## config.mk

```make
export PLATFORM = asap7
export DESIGN_NAME = if_prefetch_stage
export DESIGN_NICKNAME = d
export VERILOG_FILES = /design/src/rtl/if_prefetch_stage.sv
export SDC_FILE = /design/constraint.sdc
export NUM_CORES = 1
export LEC_CHECK = 0
export BUFFER_PORTS_ARGS = -buffer_cell BUFx4_ASAP7_75t_R
export CELL_PAD_IN_SITES_DETAIL_PLACEMENT = 0
export CELL_PAD_IN_SITES_GLOBAL_PLACEMENT = 1
export CORE_UTILIZATION = 30
export CORNER = TC
export DETAILED_ROUTE_END_ITERATION = 12
export GPL_ROUTABILITY_DRIVEN = 0
export PLACE_DENSITY_LB_ADDON = 0.05
export SYNTH_ARGS = -nofsm -noshare
export SYNTH_HDL_FRONTEND = slang
export SYNTH_SLANG_ARGS = --single-unit
```

## constraint.sdc

```tcl
# times in ps, capacitances in fF
create_clock -name clk -period 360 [get_ports clk]
set_clock_uncertainty 5 [all_clocks]
set_input_delay 18 -clock clk [delete_from_list [all_inputs] [get_ports clk]]
set_output_delay 18 -clock clk [all_outputs]
set_load 10 [all_outputs]
```

## src/rtl/if_prefetch_stage.sv

```systemverilog
// ---------------------------------------------------------------------------
// if_prefetch_stage
//
// Pipelined instruction-fetch front end. It issues requests on a req/gnt/
// rvalid instruction-memory interface with up to MAX_OUTSTANDING granted
// requests in flight. Returned words are stored with their PC in a
// FIFO_DEPTH-entry prefetch buffer, and the head entry is offered to ID
// through a valid/ready handshake. A branch flushes the buffer and drops
// every response still in flight for the old stream.
//
// Optional feature macro: IF_STALL_CNT_EN
//    When defined, adds stall_count_o. This is a saturating 32-bit count of
//    the cycles in which fetch_en_i=1 and instr_valid_o=0.
//
// Ports
//    clk, rst             clock, synchronous active-high reset
//    instr_req_o          memory request, held with a stable address until gnt
//    instr_addr_o         word-aligned request address
//    instr_gnt_i          request accepted this cycle
//    instr_rvalid_i       in-order response valid
//    instr_rdata_i        response data
//    fetch_en_i           allow new requests
//    pc_start_address_i   fetch address loaded during reset
//    branch_pc_ctrl_i     one-cycle redirect strobe
//    pc_branch_addr_i     redirect target (low two bits ignored)
//    instr_valid_o        head entry valid
//    instr_ready_i        ID accepts the head entry
//    instruction_o        head instruction
//    program_count_o      PC of the head instruction
//    no_op_flag_o         !instr_valid_o
//    stall_count_o        (IF_STALL_CNT_EN only) fetch stall cycle count
//
// FSM states
//    state            | meaning
//    S_RESET          | reset asserted, nothing issued
//    S_IDLE           | fetch disabled, no request pending on the bus
//    S_FETCH          | requests issued while buffer/outstanding room allows
//    S_WAIT_GNT_BRANCH| branch taken behind an ungranted request; target parked
// ---------------------------------------------------------------------------
module if_prefetch_stage #(
   parameter int WORD_WIDTH      = 32,
   parameter int FIFO_DEPTH      = 4,
   parameter int MAX_OUTSTANDING = 2
) (
   input  logic                  clk,
   input  logic                  rst,
   output logic                  instr_req_o,
   output logic [WORD_WIDTH-1:0] instr_addr_o,
   input  logic                  instr_gnt_i,
   input  logic                  instr_rvalid_i,
   input  logic [WORD_WIDTH-1:0] instr_rdata_i,
   input  logic                  fetch_en_i,
   input  logic [WORD_WIDTH-1:0] pc_start_address_i,
   input  logic                  branch_pc_ctrl_i,
   input  logic [WORD_WIDTH-1:0] pc_branch_addr_i,
   output logic                  instr_valid_o,
   input  logic                  instr_ready_i,
   output logic [WORD_WIDTH-1:0] instruction_o,
   output logic [WORD_WIDTH-1:0] program_count_o,
   output logic                  no_op_flag_o
`ifdef IF_STALL_CNT_EN
   ,
   output logic [31:0]           stall_count_o
`endif
);

   localparam int PTR_W = $clog2(FIFO_DEPTH);
   localparam int CNT_W = PTR_W + 1;
   localparam int OUT_W = $clog2(MAX_OUTSTANDING + 1);

   typedef enum logic [1:0] {
      S_RESET,
      S_IDLE,
      S_FETCH,
      S_WAIT_GNT_BRANCH
   } state_t;

   state_t state_q, state_d;

   logic [WORD_WIDTH-1:0] fetch_addr_q;
   logic [WORD_WIDTH-1:0] resp_pc_q;
   logic [WORD_WIDTH-1:0] pend_addr_q;
   logic                  req_hold_q;
   logic [OUT_W-1:0]      out_q;
   logic [OUT_W-1:0]      discard_q;
   logic [CNT_W-1:0]      count_q;
   logic [PTR_W-1:0]      rd_ptr_q;
   logic [PTR_W-1:0]      wr_ptr_q;

   logic [WORD_WIDTH-1:0] buf_data [FIFO_DEPTH];
   logic [WORD_WIDTH-1:0] buf_pc   [FIFO_DEPTH];

   logic [WORD_WIDTH-1:0] start_aligned;
   logic [WORD_WIDTH-1:0] branch_tgt;
   logic                  room;
   logic                  req;
   logic                  granted;
   logic                  branch_defer;
   logic                  drop;
   logic                  push;
   logic                  pop;
   logic                  valid;
   logic                  branch_pending;

   // Masking keeps every input bit in use while forcing word alignment.
   assign start_aligned = pc_start_address_i & ~WORD_WIDTH'(3);
   assign branch_tgt    = pc_branch_addr_i & ~WORD_WIDTH'(3);

   // Room is judged on registered counts: every request in flight already
   // has a reserved buffer slot, so a push can never hit a full buffer.
   assign room = (32'(out_q) < 32'(MAX_OUTSTANDING)) &&
                 ((32'(count_q) + 32'(out_q)) < 32'(FIFO_DEPTH));

   // An ungranted request stays up regardless of fetch_en_i or branch.
   assign req          = !rst && (req_hold_q || (fetch_en_i && room));
   assign granted      = req && instr_gnt_i;
   assign branch_defer = branch_pc_ctrl_i && req && !instr_gnt_i;

   assign drop  = instr_rvalid_i && (discard_q != '0);
   assign push  = !rst && instr_rvalid_i && (discard_q == '0) && !branch_pc_ctrl_i;
   assign valid = !rst && (count_q != '0);
   assign pop   = valid && instr_ready_i && !branch_pc_ctrl_i;

   // ---------------- FSM: state register ----------------
   always_ff @(posedge clk) begin
      if (rst) state_q <= S_RESET;
      else     state_q <= state_d;
   end

   // ---------------- FSM: next state ----------------
   always_comb begin
      state_d = state_q;
      case (state_q)
         S_RESET:
            state_d = branch_defer ? S_WAIT_GNT_BRANCH : S_IDLE;
         S_IDLE:
            if (branch_defer)    state_d = S_WAIT_GNT_BRANCH;
            else if (fetch_en_i) state_d = S_FETCH;
         S_FETCH:
            if (branch_defer)                             state_d = S_WAIT_GNT_BRANCH;
            else if (!fetch_en_i && !(req && !instr_gnt_i)) state_d = S_IDLE;
         S_WAIT_GNT_BRANCH:
            if (instr_gnt_i) state_d = fetch_en_i ? S_FETCH : S_IDLE;
         default:
            state_d = S_IDLE;
      endcase
   end

   // ---------------- FSM: outputs ----------------
   always_comb begin
      branch_pending = (state_q == S_WAIT_GNT_BRANCH);
   end

   // ---------------- request / response bookkeeping ----------------
   always_ff @(posedge clk) begin
      if (rst) begin
         fetch_addr_q <= start_aligned;
         resp_pc_q    <= start_aligned;
         pend_addr_q  <= '0;
         req_hold_q   <= 1'b0;
         out_q        <= '0;
         discard_q    <= '0;
         count_q      <= '0;
         rd_ptr_q     <= '0;
         wr_ptr_q     <= '0;
      end else begin
         req_hold_q <= req && !instr_gnt_i;
         out_q      <= out_q + OUT_W'(granted) - OUT_W'(instr_rvalid_i);

         // A branch with no stalled request redirects at once; otherwise the
         // target waits in pend_addr_q and is applied on the grant cycle.
         if (branch_pc_ctrl_i && !branch_defer)
            fetch_addr_q <= branch_tgt;
         else if (granted && branch_pending)
            fetch_addr_q <= pend_addr_q;
         else if (granted)
            fetch_addr_q <= fetch_addr_q + WORD_WIDTH'(4);

         if (branch_defer)
            pend_addr_q <= branch_tgt;

         // Everything in flight at the branch (including a request granted
         // in the same cycle) is stale. A parked branch adds the old request
         // when it is finally granted.
         if (branch_pc_ctrl_i)
            discard_q <= out_q - OUT_W'(instr_rvalid_i) + OUT_W'(granted);
         else
            discard_q <= discard_q - OUT_W'(drop) + OUT_W'(granted && branch_pending);

         if (branch_pc_ctrl_i)
            resp_pc_q <= branch_tgt;
         else if (push)
            resp_pc_q <= resp_pc_q + WORD_WIDTH'(4);

         if (branch_pc_ctrl_i) begin
            count_q  <= '0;
            rd_ptr_q <= wr_ptr_q;
         end else begin
            if (push) wr_ptr_q <= wr_ptr_q + PTR_W'(1);
            if (pop)  rd_ptr_q <= rd_ptr_q + PTR_W'(1);
            count_q <= count_q + CNT_W'(push) - CNT_W'(pop);
         end

         assert (!(push && (count_q == CNT_W'(FIFO_DEPTH))));
      end
   end

   always_ff @(posedge clk) begin
      if (push) begin
         buf_data[wr_ptr_q] <= instr_rdata_i;
         buf_pc[wr_ptr_q]   <= resp_pc_q;
      end
   end

`ifdef IF_STALL_CNT_EN
   logic [31:0] stall_q;

   always_ff @(posedge clk) begin
      if (rst)
         stall_q <= '0;
      else if (fetch_en_i && !valid && (stall_q != 32'hFFFF_FFFF))
         stall_q <= stall_q + 32'd1;
   end

   assign stall_count_o = stall_q;
`endif

   assign instr_req_o     = req;
   assign instr_addr_o    = fetch_addr_q;
   assign instr_valid_o   = valid;
   assign instruction_o   = buf_data[rd_ptr_q];
   assign program_count_o = buf_pc[rd_ptr_q];
   assign no_op_flag_o    = !valid;

endmodule

```

Word-level counts from Yosys, hierarchy flattened
Memory sizes are Yosys's and may differ from the RTL's. A register that Yosys moved wholly into a read port is not among the register bits.
Cells that the tools add are included.

operators by class
  $add $sub $neg = 13
  multipliers = 0
  div/mod/pow operators = 0
  magnitude comparators = 2
  equality and inequality tests = 6
  shift operators = 0
  mux-type cells = 24
  bitwise gates (word level) = 1
  reductions and logical operators = 37

operator list
  cell                                                                  number
  32-bit two-way mux                                                    7
  32-bit by 3-bit adder with 32-bit output, second input constant       2
  2-bit two-way mux                                                     14
  1-bit logical AND                                                     17
  2-bit one-hot mux with 4 select lines                                 1
  1-bit logical NOT                                                     7
  2-bit by 1-bit adder with 2-bit output                                3
  3-bit inequality test, second input constant                          2
  2-bit nonzero test                                                    3
  3-bit nonzero test                                                    2
  2-bit by 1-bit subtractor with 2-bit output                           3
  2-bit by 1-bit adder with 2-bit output, second input constant         2
  3-bit by 2-bit adder with 4-bit output                                1
  2-bit == test, second input constant                                  2
  2-bit logical NOT                                                     2
  4-bit by 3-bit < comparator with 1-bit output, second input constant  1
  4-bit nonzero test                                                    1
  2-bit OR reduction                                                    2
  3-bit by 1-bit adder with 3-bit output                                1
  3-bit AND reduction                                                   1
  3-bit by 1-bit subtractor with 3-bit output                           1
  2-bit by 1-bit == test with 1-bit output, second input constant       1
  2-bit < comparator, second input constant                             1
  1-bit two-way mux                                                     2
  4 further kinds                                                       4

word-level totals
  register bits after elaboration = 108
  bits in latches = 0
  bits in writable memories = 256
  bits in read-only memories = 0
  input port bits = 103
  output and inout port bits = 99
  word-level logic and storage cells = 97
  memories kept = 2

memory list
  memory    words  bits a word  rd ports  clocked after Yosys merged registers in  write ports  line  text
  buf_data  4      32           1         1                                        1            90    logic [WORD_WIDTH-1:0] buf_data [FIFO_DEPTH];
  buf_pc    4      32           1         1                                        1            91    logic [WORD_WIDTH-1:0] buf_pc [FIFO_DEPTH];

Depth between registers and ports, before layout
Gate-level depths: netlist of run 1.

  depth in word-level cells = 12
  depth in mapped cells = 10
  mapped depth without buffers = 9

Worst setup path after synthesis of run 1
Ideal clock, no wire load.

  path type = register -> register
  start = reg resp_pc_q[5]
  end = reg resp_pc_q[29]
  setup time = 6.8 ps
  data arrival time = 369.6 ps
  required time = 348.2 ps
  slack = -21.4 ps
  stages on the path, launching flop included = 11
  buffers on the path = 3
  period minus slack after synthesis = 381.4 ps
  path through = DFFHQNx1 > BUFx6f > OR5x1 > BUFx6f > OR3x2 > OR3x1 > BUFx6f > OR4x1 > XNOR2x1 > OR3x1 > OA211x2

on the way
  longest elaborated chain between the ends = 4

ends and longest elaborated chain
  item                                      line  text
  from (decl)                               81    logic [WORD_WIDTH-1:0] resp_pc_q;
  from (signal assigned)                    158   resp_pc_q <= start_aligned;
  from (signal assigned)                    191   resp_pc_q <= branch_tgt;
  from (signal assigned)                    193   resp_pc_q <= resp_pc_q + WORD_WIDTH'(4);
  32-bit by 3-bit adder with 32-bit output  193
  32-bit two-way mux                        192   else if (push)
  32-bit two-way mux                        190   if (branch_pc_ctrl_i)
  32-bit two-way mux                        156   if (rst) begin

Every way passes these cells. The select of a mux whose other input is x is not followed.
A chain may end at the register's enable or synchronous reset.

==> results of run 1 <==
==> cell type report <==
class	count	area, µm²
inverters	208	9.20
repair buffers	691	65.1
tie cells	2	0.0875
multi-input cells	1370	135
well taps	273	7.96
flip-flops and latches	356	104
clock inverters	3	0.292
repair inverters	1	0.0875
fillers	4454	538
clock buffers	38	9.40
==> per-layer routing <==
layer	routed length (µm)	vias to the layer above	GRT usage, %
M3	3390	798	16.9
M2	3490	11600	22.5
M4	484	122	1.66
M1	-	8195	-
M7	0	-	0
M6	0	0	0
M5	151	2	1.27
==> cell usage after synthesis, drive strengths merged <==
library cell    n
OR5            10
AOI21          59
AOI211          6
AND3           69
OR2            13
AND2           75
XNOR2          26
NOR2          159
AO221          28
OAI21          43
AND4            5
NOR3            2
AO22            3
OR3            47
INV           208
DFFHQN        356
NAND2         219
OA22            1
OA21          123
AOI22          18
OR4            19
OA211         116
XOR2            4
FA              1
AOI221          1
NAND3           1
AO32           16
AO21          305
TIELO           1
AO222           1
BUF           193
==> cells by family after synthesis <==
family                   synth area share, %
adder cells (fa/ha/maj)               0.0777
other                                 0.0167
AND/OR/NAND/NOR                         20.9
flip-flops                              39.5
XOR/XNOR                                1.84
AO/OA/AOI/OAI                           28.6
buffers and inverters                   8.97
==> metrics by stage <==
stage	TNS (ps)	utilization, %	setup WS [ps]	hold WS [ps]
floorplan	-19.7	-	-19.7	21.0
global placement	0	33.1	11.3	48.7
detailed placement	0	33.1	11.4	48.7
CTS	-69.9	37.8	-6.91	0.629
finish	0	38.1	0.566	6.75
global route	-449	38.1	-16.0	0.714
==> worst reg2reg max path, delay by kind of cell, from the launching register on <==
| kind | cells | stage delay (ps) |
|---|---|---|
| simple gates | 1 | 46 |
| buf+inv | 1 | 36 |
| flops | 1 | 64 |
| compound gates | 5 | 192 |
==> path summary, 6_finish.rpt <==
kind / startpoint / end / slack (ps) / depth (start not counted)
worst max register to register: count_q[0] / instr_addr_o[29] / 5 / 7
worst max-delay path: flop / program_count_o[24] / 0.6 / 6
worst min-delay path: pc_start_address_i[13] / resp_pc_q[13] / 7 / 6
worst min register to register: buf_pc[2][26] / buf_pc[2][26] / 49 / 1
==> where the power goes <==
part	internal (µW)	leakage [µW]	switching, µW
Clock	544	0.0148	448
Combinational	709	0.232	783
Sequential	1510	0.0794	127
Total	2760	0.326	1360
==> sequential cells by signal, indices dropped and copies added, names as in the netlist, named ones only <==
register	count
buf_data	128
buf_pc	120
instr_addr_o	32
pend_addr_q	30
resp_pc_q	30
count_q	3
discard_q	2
out_q	2
rd_ptr_q	2
state_q	2
wr_ptr_q	2
req_hold_q	1
==> repair_timing <==
action                                 in CTS  in global routing
setup buffers                               5                  5
setup endpoints to repair                  63                 68
hold buffers                              368                  1
endpoints found under the hold margin     232                  1
resized for setup                         115                 36
gates cloned                                8                  5
pin swaps                                   4                  5
==> metrics.cfg, run 1 <==
[status]
status=completed

[worst_setup_path]
arrival_ps=336
crit_path_frequent_cell=BUFx12f
slowest_stage=DFFHQNx3
critPathTopFamily=buffers and inverters
path_class=flop to output port
cp-start-kind=flop
worstPathCellList=BUFx12f, BUFx12f, NAND2x1, OA211x2, AO21x2, BUFx6f
crit_buf_inv=3
cp-end-kind=output port
required_ps=337
cpPeakStageDelay_ps=72
cp_max_fo=19

[drt]
drcViolationCount=0
routedWlPerCell_um=2.55
first_pass_iters=4
ant_nets=0
post_drt_via_cell_ratio=7.06
drtIter0Drc=436
wl_um=7520
via_count=20800

[finish]
area_growth_pct=26.2
layout_common_cells=BUFx2, DFFHQNx1, AO21x1, NAND2x1, INVx1
finish.instance_area_um2=331
fin_cells=2942
final_nets=2757
drive_above_1_share_pct=41.4
final_common_cell=BUFx2
insertedDiodeCount=0

[clock_tree]
clock_sinks=356
clk_latency_ps=96
clk_path_buf_depth=3
root_buffer=BUFx8
ctsHtreeMaxLevel=1
cts_tree=built
clk_pin_slew_ps=16
cts_buffers=23

[yosys]
yosys_warnings=1
avgSynthCellArea_um2=0.123
synth-seq-cells=356
synthTopCellsByArea=DFFHQNx1, AO21x1, NAND2x1
syn-cell-area_um2=263
synth_cell_types=36
yosysTopAreaCellShare_pct=39.5
synth_area_leader_cell=DFFHQNx1
syn_inst=2128
ys_seq_area_share_pct=39.5

[grt]
grt_max_degree=76
grt_usage_pct=8.71
grt_first_pass_wirelength_um=11000
grt_pass1_vias=19100
grt_overflow=0

[pwr]
peakVddDrop_mv=5.41
leakage_uw=0.326
power_density_mw_per_mm2=12400
power_uw=4120

[sta]
setup_viol=0
fin_crit_sh_pct=99.8
hold_viol_final=0
max_freq_mhz=2780
rsz0062_at_grt=yes
maxSlewViolCount=0
period_minus_slack_ps=359
worstMarginPinSlew_ps=174
relSlewSlack_pct=45.7

[floorplanning]
initial_core_util_pct=30.2
core_area_um2=869
die_w_um=31.6
floorplan.rows=109
io_pins=202
die-area_um2=998
die_h_um=31.6

[placement]
numPortBuffers=195
placed_area_um2=287
dp_cells=2509
dp_hpwl_um=4730

[min_path]
hold_path_class=primary input to flop

[flow_run]
drv_cap=0

No activity file was read; power rests on OpenSTA's default activity.
==> run 2, diff against run 1 <==
- SETUP_SLACK_MARGIN: not set -> 10.0
==> run 2 against run 1 <==
Sequential power about the same. The flow now finishes with violations (setup timing). Setup slack got worse by 11 ps. Routed wire length increased by 3.0%. Register-to-register slack about the same. Hold slack worse by 6.6 ps. Critical path type unchanged.
==> metrics.cfg, run 2 (synthesis gave the netlist of run 1 again) <==
[status]
status=finished with violations
violations=setup timing

[grt]
busiest_layer=M2
grt_util_m4_pct=1.50
grt_use_m3_pct=17.6
grt_overflow=0
grt_pass1_vias=19700
grt_usage_pct=8.99
grt_max_degree=65
grt_first_pass_wirelength_um=11300
m2_usage_pct=23.2

[finish]
layout_common_cells=BUFx2, DFFHQNx1, AO21x1, INVx1, NAND2x1
drive_above_1_share_pct=43.1
fillCellCount=4414
largest_reg_flops=128
insertedDiodeCount=0
final_common_cell=BUFx2
top_register=buf_data
area_growth_pct=29.3
fin_cells=2985
final_nets=2799

[sta]
hold_viol_final=0
setup_viol=42
maxSlewViolCount=0
fin_crit_sh_pct=103
holdWs_ps=0.152
period_minus_slack_ps=370
worstMarginPinSlew_ps=179
rsz0062_at_grt=yes
relSlewSlack_pct=44.0
max_freq_mhz=2700
worst_slack_ps=-10.3

[clock_tree]
cts_buffers=23
clk_pin_slew_ps=20
root_buffer=BUFx8
clk_latency_ps=98
clock_sinks=356
ctsHtreeMaxLevel=1
clk_path_buf_depth=3
cts_tree=built

[placement]
dp_cells=2520
dp_hpwl_um=4810
numPortBuffers=195

[pwr]
peakVddDrop_mv=3.79
leakage_uw=0.343
power_uw=4220
power_density_mw_per_mm2=12400

[floorplanning]
die-area_um2=998
floorplan.rows=109
io_pins=202
die_w_um=31.6
core_area_um2=869
initial_core_util_pct=30.2
die_h_um=31.6

[drt]
wl_um=7740
post_drt_via_cell_ratio=7.09
first_pass_iters=4
drcViolationCount=0
drtIter0Drc=405
via_count=21200
routedWlPerCell_um=2.59
m4_length_um=435
wl_m3_um=3540
ant_nets=0
wl_m2_um=3590

[worst_setup_path]
cp-start-kind=flop
slowest_stage=DFFHQNx3
required_ps=337
cpPeakStageDelay_ps=83
path_class=flop to output port
cp_max_fo=12
worstPathCellList=BUFx3, BUFx16f, NAND2x1, OA211x2, AO21x1, BUFx4
arrival_ps=347
cp-end-kind=output port

[flow_run]
drv_cap=0

[min_path]
hold_path_class=primary input to flop

[run 2: cell count changes in the layout (fill, tap and decap cells not counted), moves of 7 or more]
cell	change
BUFx6f	+18
BUFx4f	-13
BUFx3	+17
NAND2x1	-20
BUFx12f	+7
NAND2x2	+20
[run 2: area by class of cell]
cell class / instances / area [µm²] / share of cell area [%]
sequential: 356 / 104 / 30.6
inverter: 208 / 9.17 / 2.70
clock buffer: 36 / 10.0 / 2.95
multi-input combinational: 1370 / 137 / 40.3
timing repair buffer: 734 / 70.7 / 20.8
clock inverter: 6 / 1.08 / 0.318
tap: 273 / 7.96 / 2.34
tie: 2 / 0.0875 / 0.0258
[run 2: metrics by stage]
step | area [µm²] | setup slack [ps] | util, % | TNS, ps
floorplan | 263 | -19.7 | - | -19.7
global placement | 289 | 9.45 | 33.2 | 0
detailed placement | 289 | 8.26 | 33.2 | 0
CTS | 337 | -15.1 | 38.8 | -451
global route | 340 | -26.1 | 39.1 | -1180
finish | 340 | -10.3 | 39.1 | -237
[run 2: path summary, 6_finish.rpt]
kind,from,endpoint,slack (ps),cells past startpoint
hold / removal,pc_branch_addr_i[17],instr_addr_o[17],0.2,5
setup / recovery,flop,program_count_o[7],-10,6
hold reg to reg,instr_addr_o[0],instr_addr_o[0],49,1
setup reg to reg,count_q[2],instr_addr_o[13],4,10
[run 2: power by group]
part | internal (µW) | switching [µW] | leakage, µW
clock network | 598 | 467 | 0.0164
registers | 1510 | 134 | 0.0794
logic | 726 | 787 | 0.247
total | 2830 | 1390 | 0.343
[run 2: layer usage]
| metal | vias up | share of wire (%) |
|---|---|---|
| M7 | - | 0 |
| M6 | 0 | 0 |
| M5 | 0 | 2.3 |
| M4 | 133 | 5.6 |
| M3 | 875 | 46 |
| M2 | 11900 | 46 |
| M1 | 8280 | - |
[run 2: timing repair]
action | in CTS | in global routing
setup endpoints to repair | 65 | 84
hold endpoints to repair | 234 | 2
cloned | 19 | 5
pin swaps | 19 | 19
hold buffers | 377 | 2
resized for setup | 178 | 20
setup buffers | 8 | 13
[run 2: critical path, delay by kind of cell, from the launching register on]
family,cells,cell delay [ps]
DFF,1,83
AOI/OAI and AO/OA,2,63
and+or+nand+nor,1,9
buffers and inverters,3,91
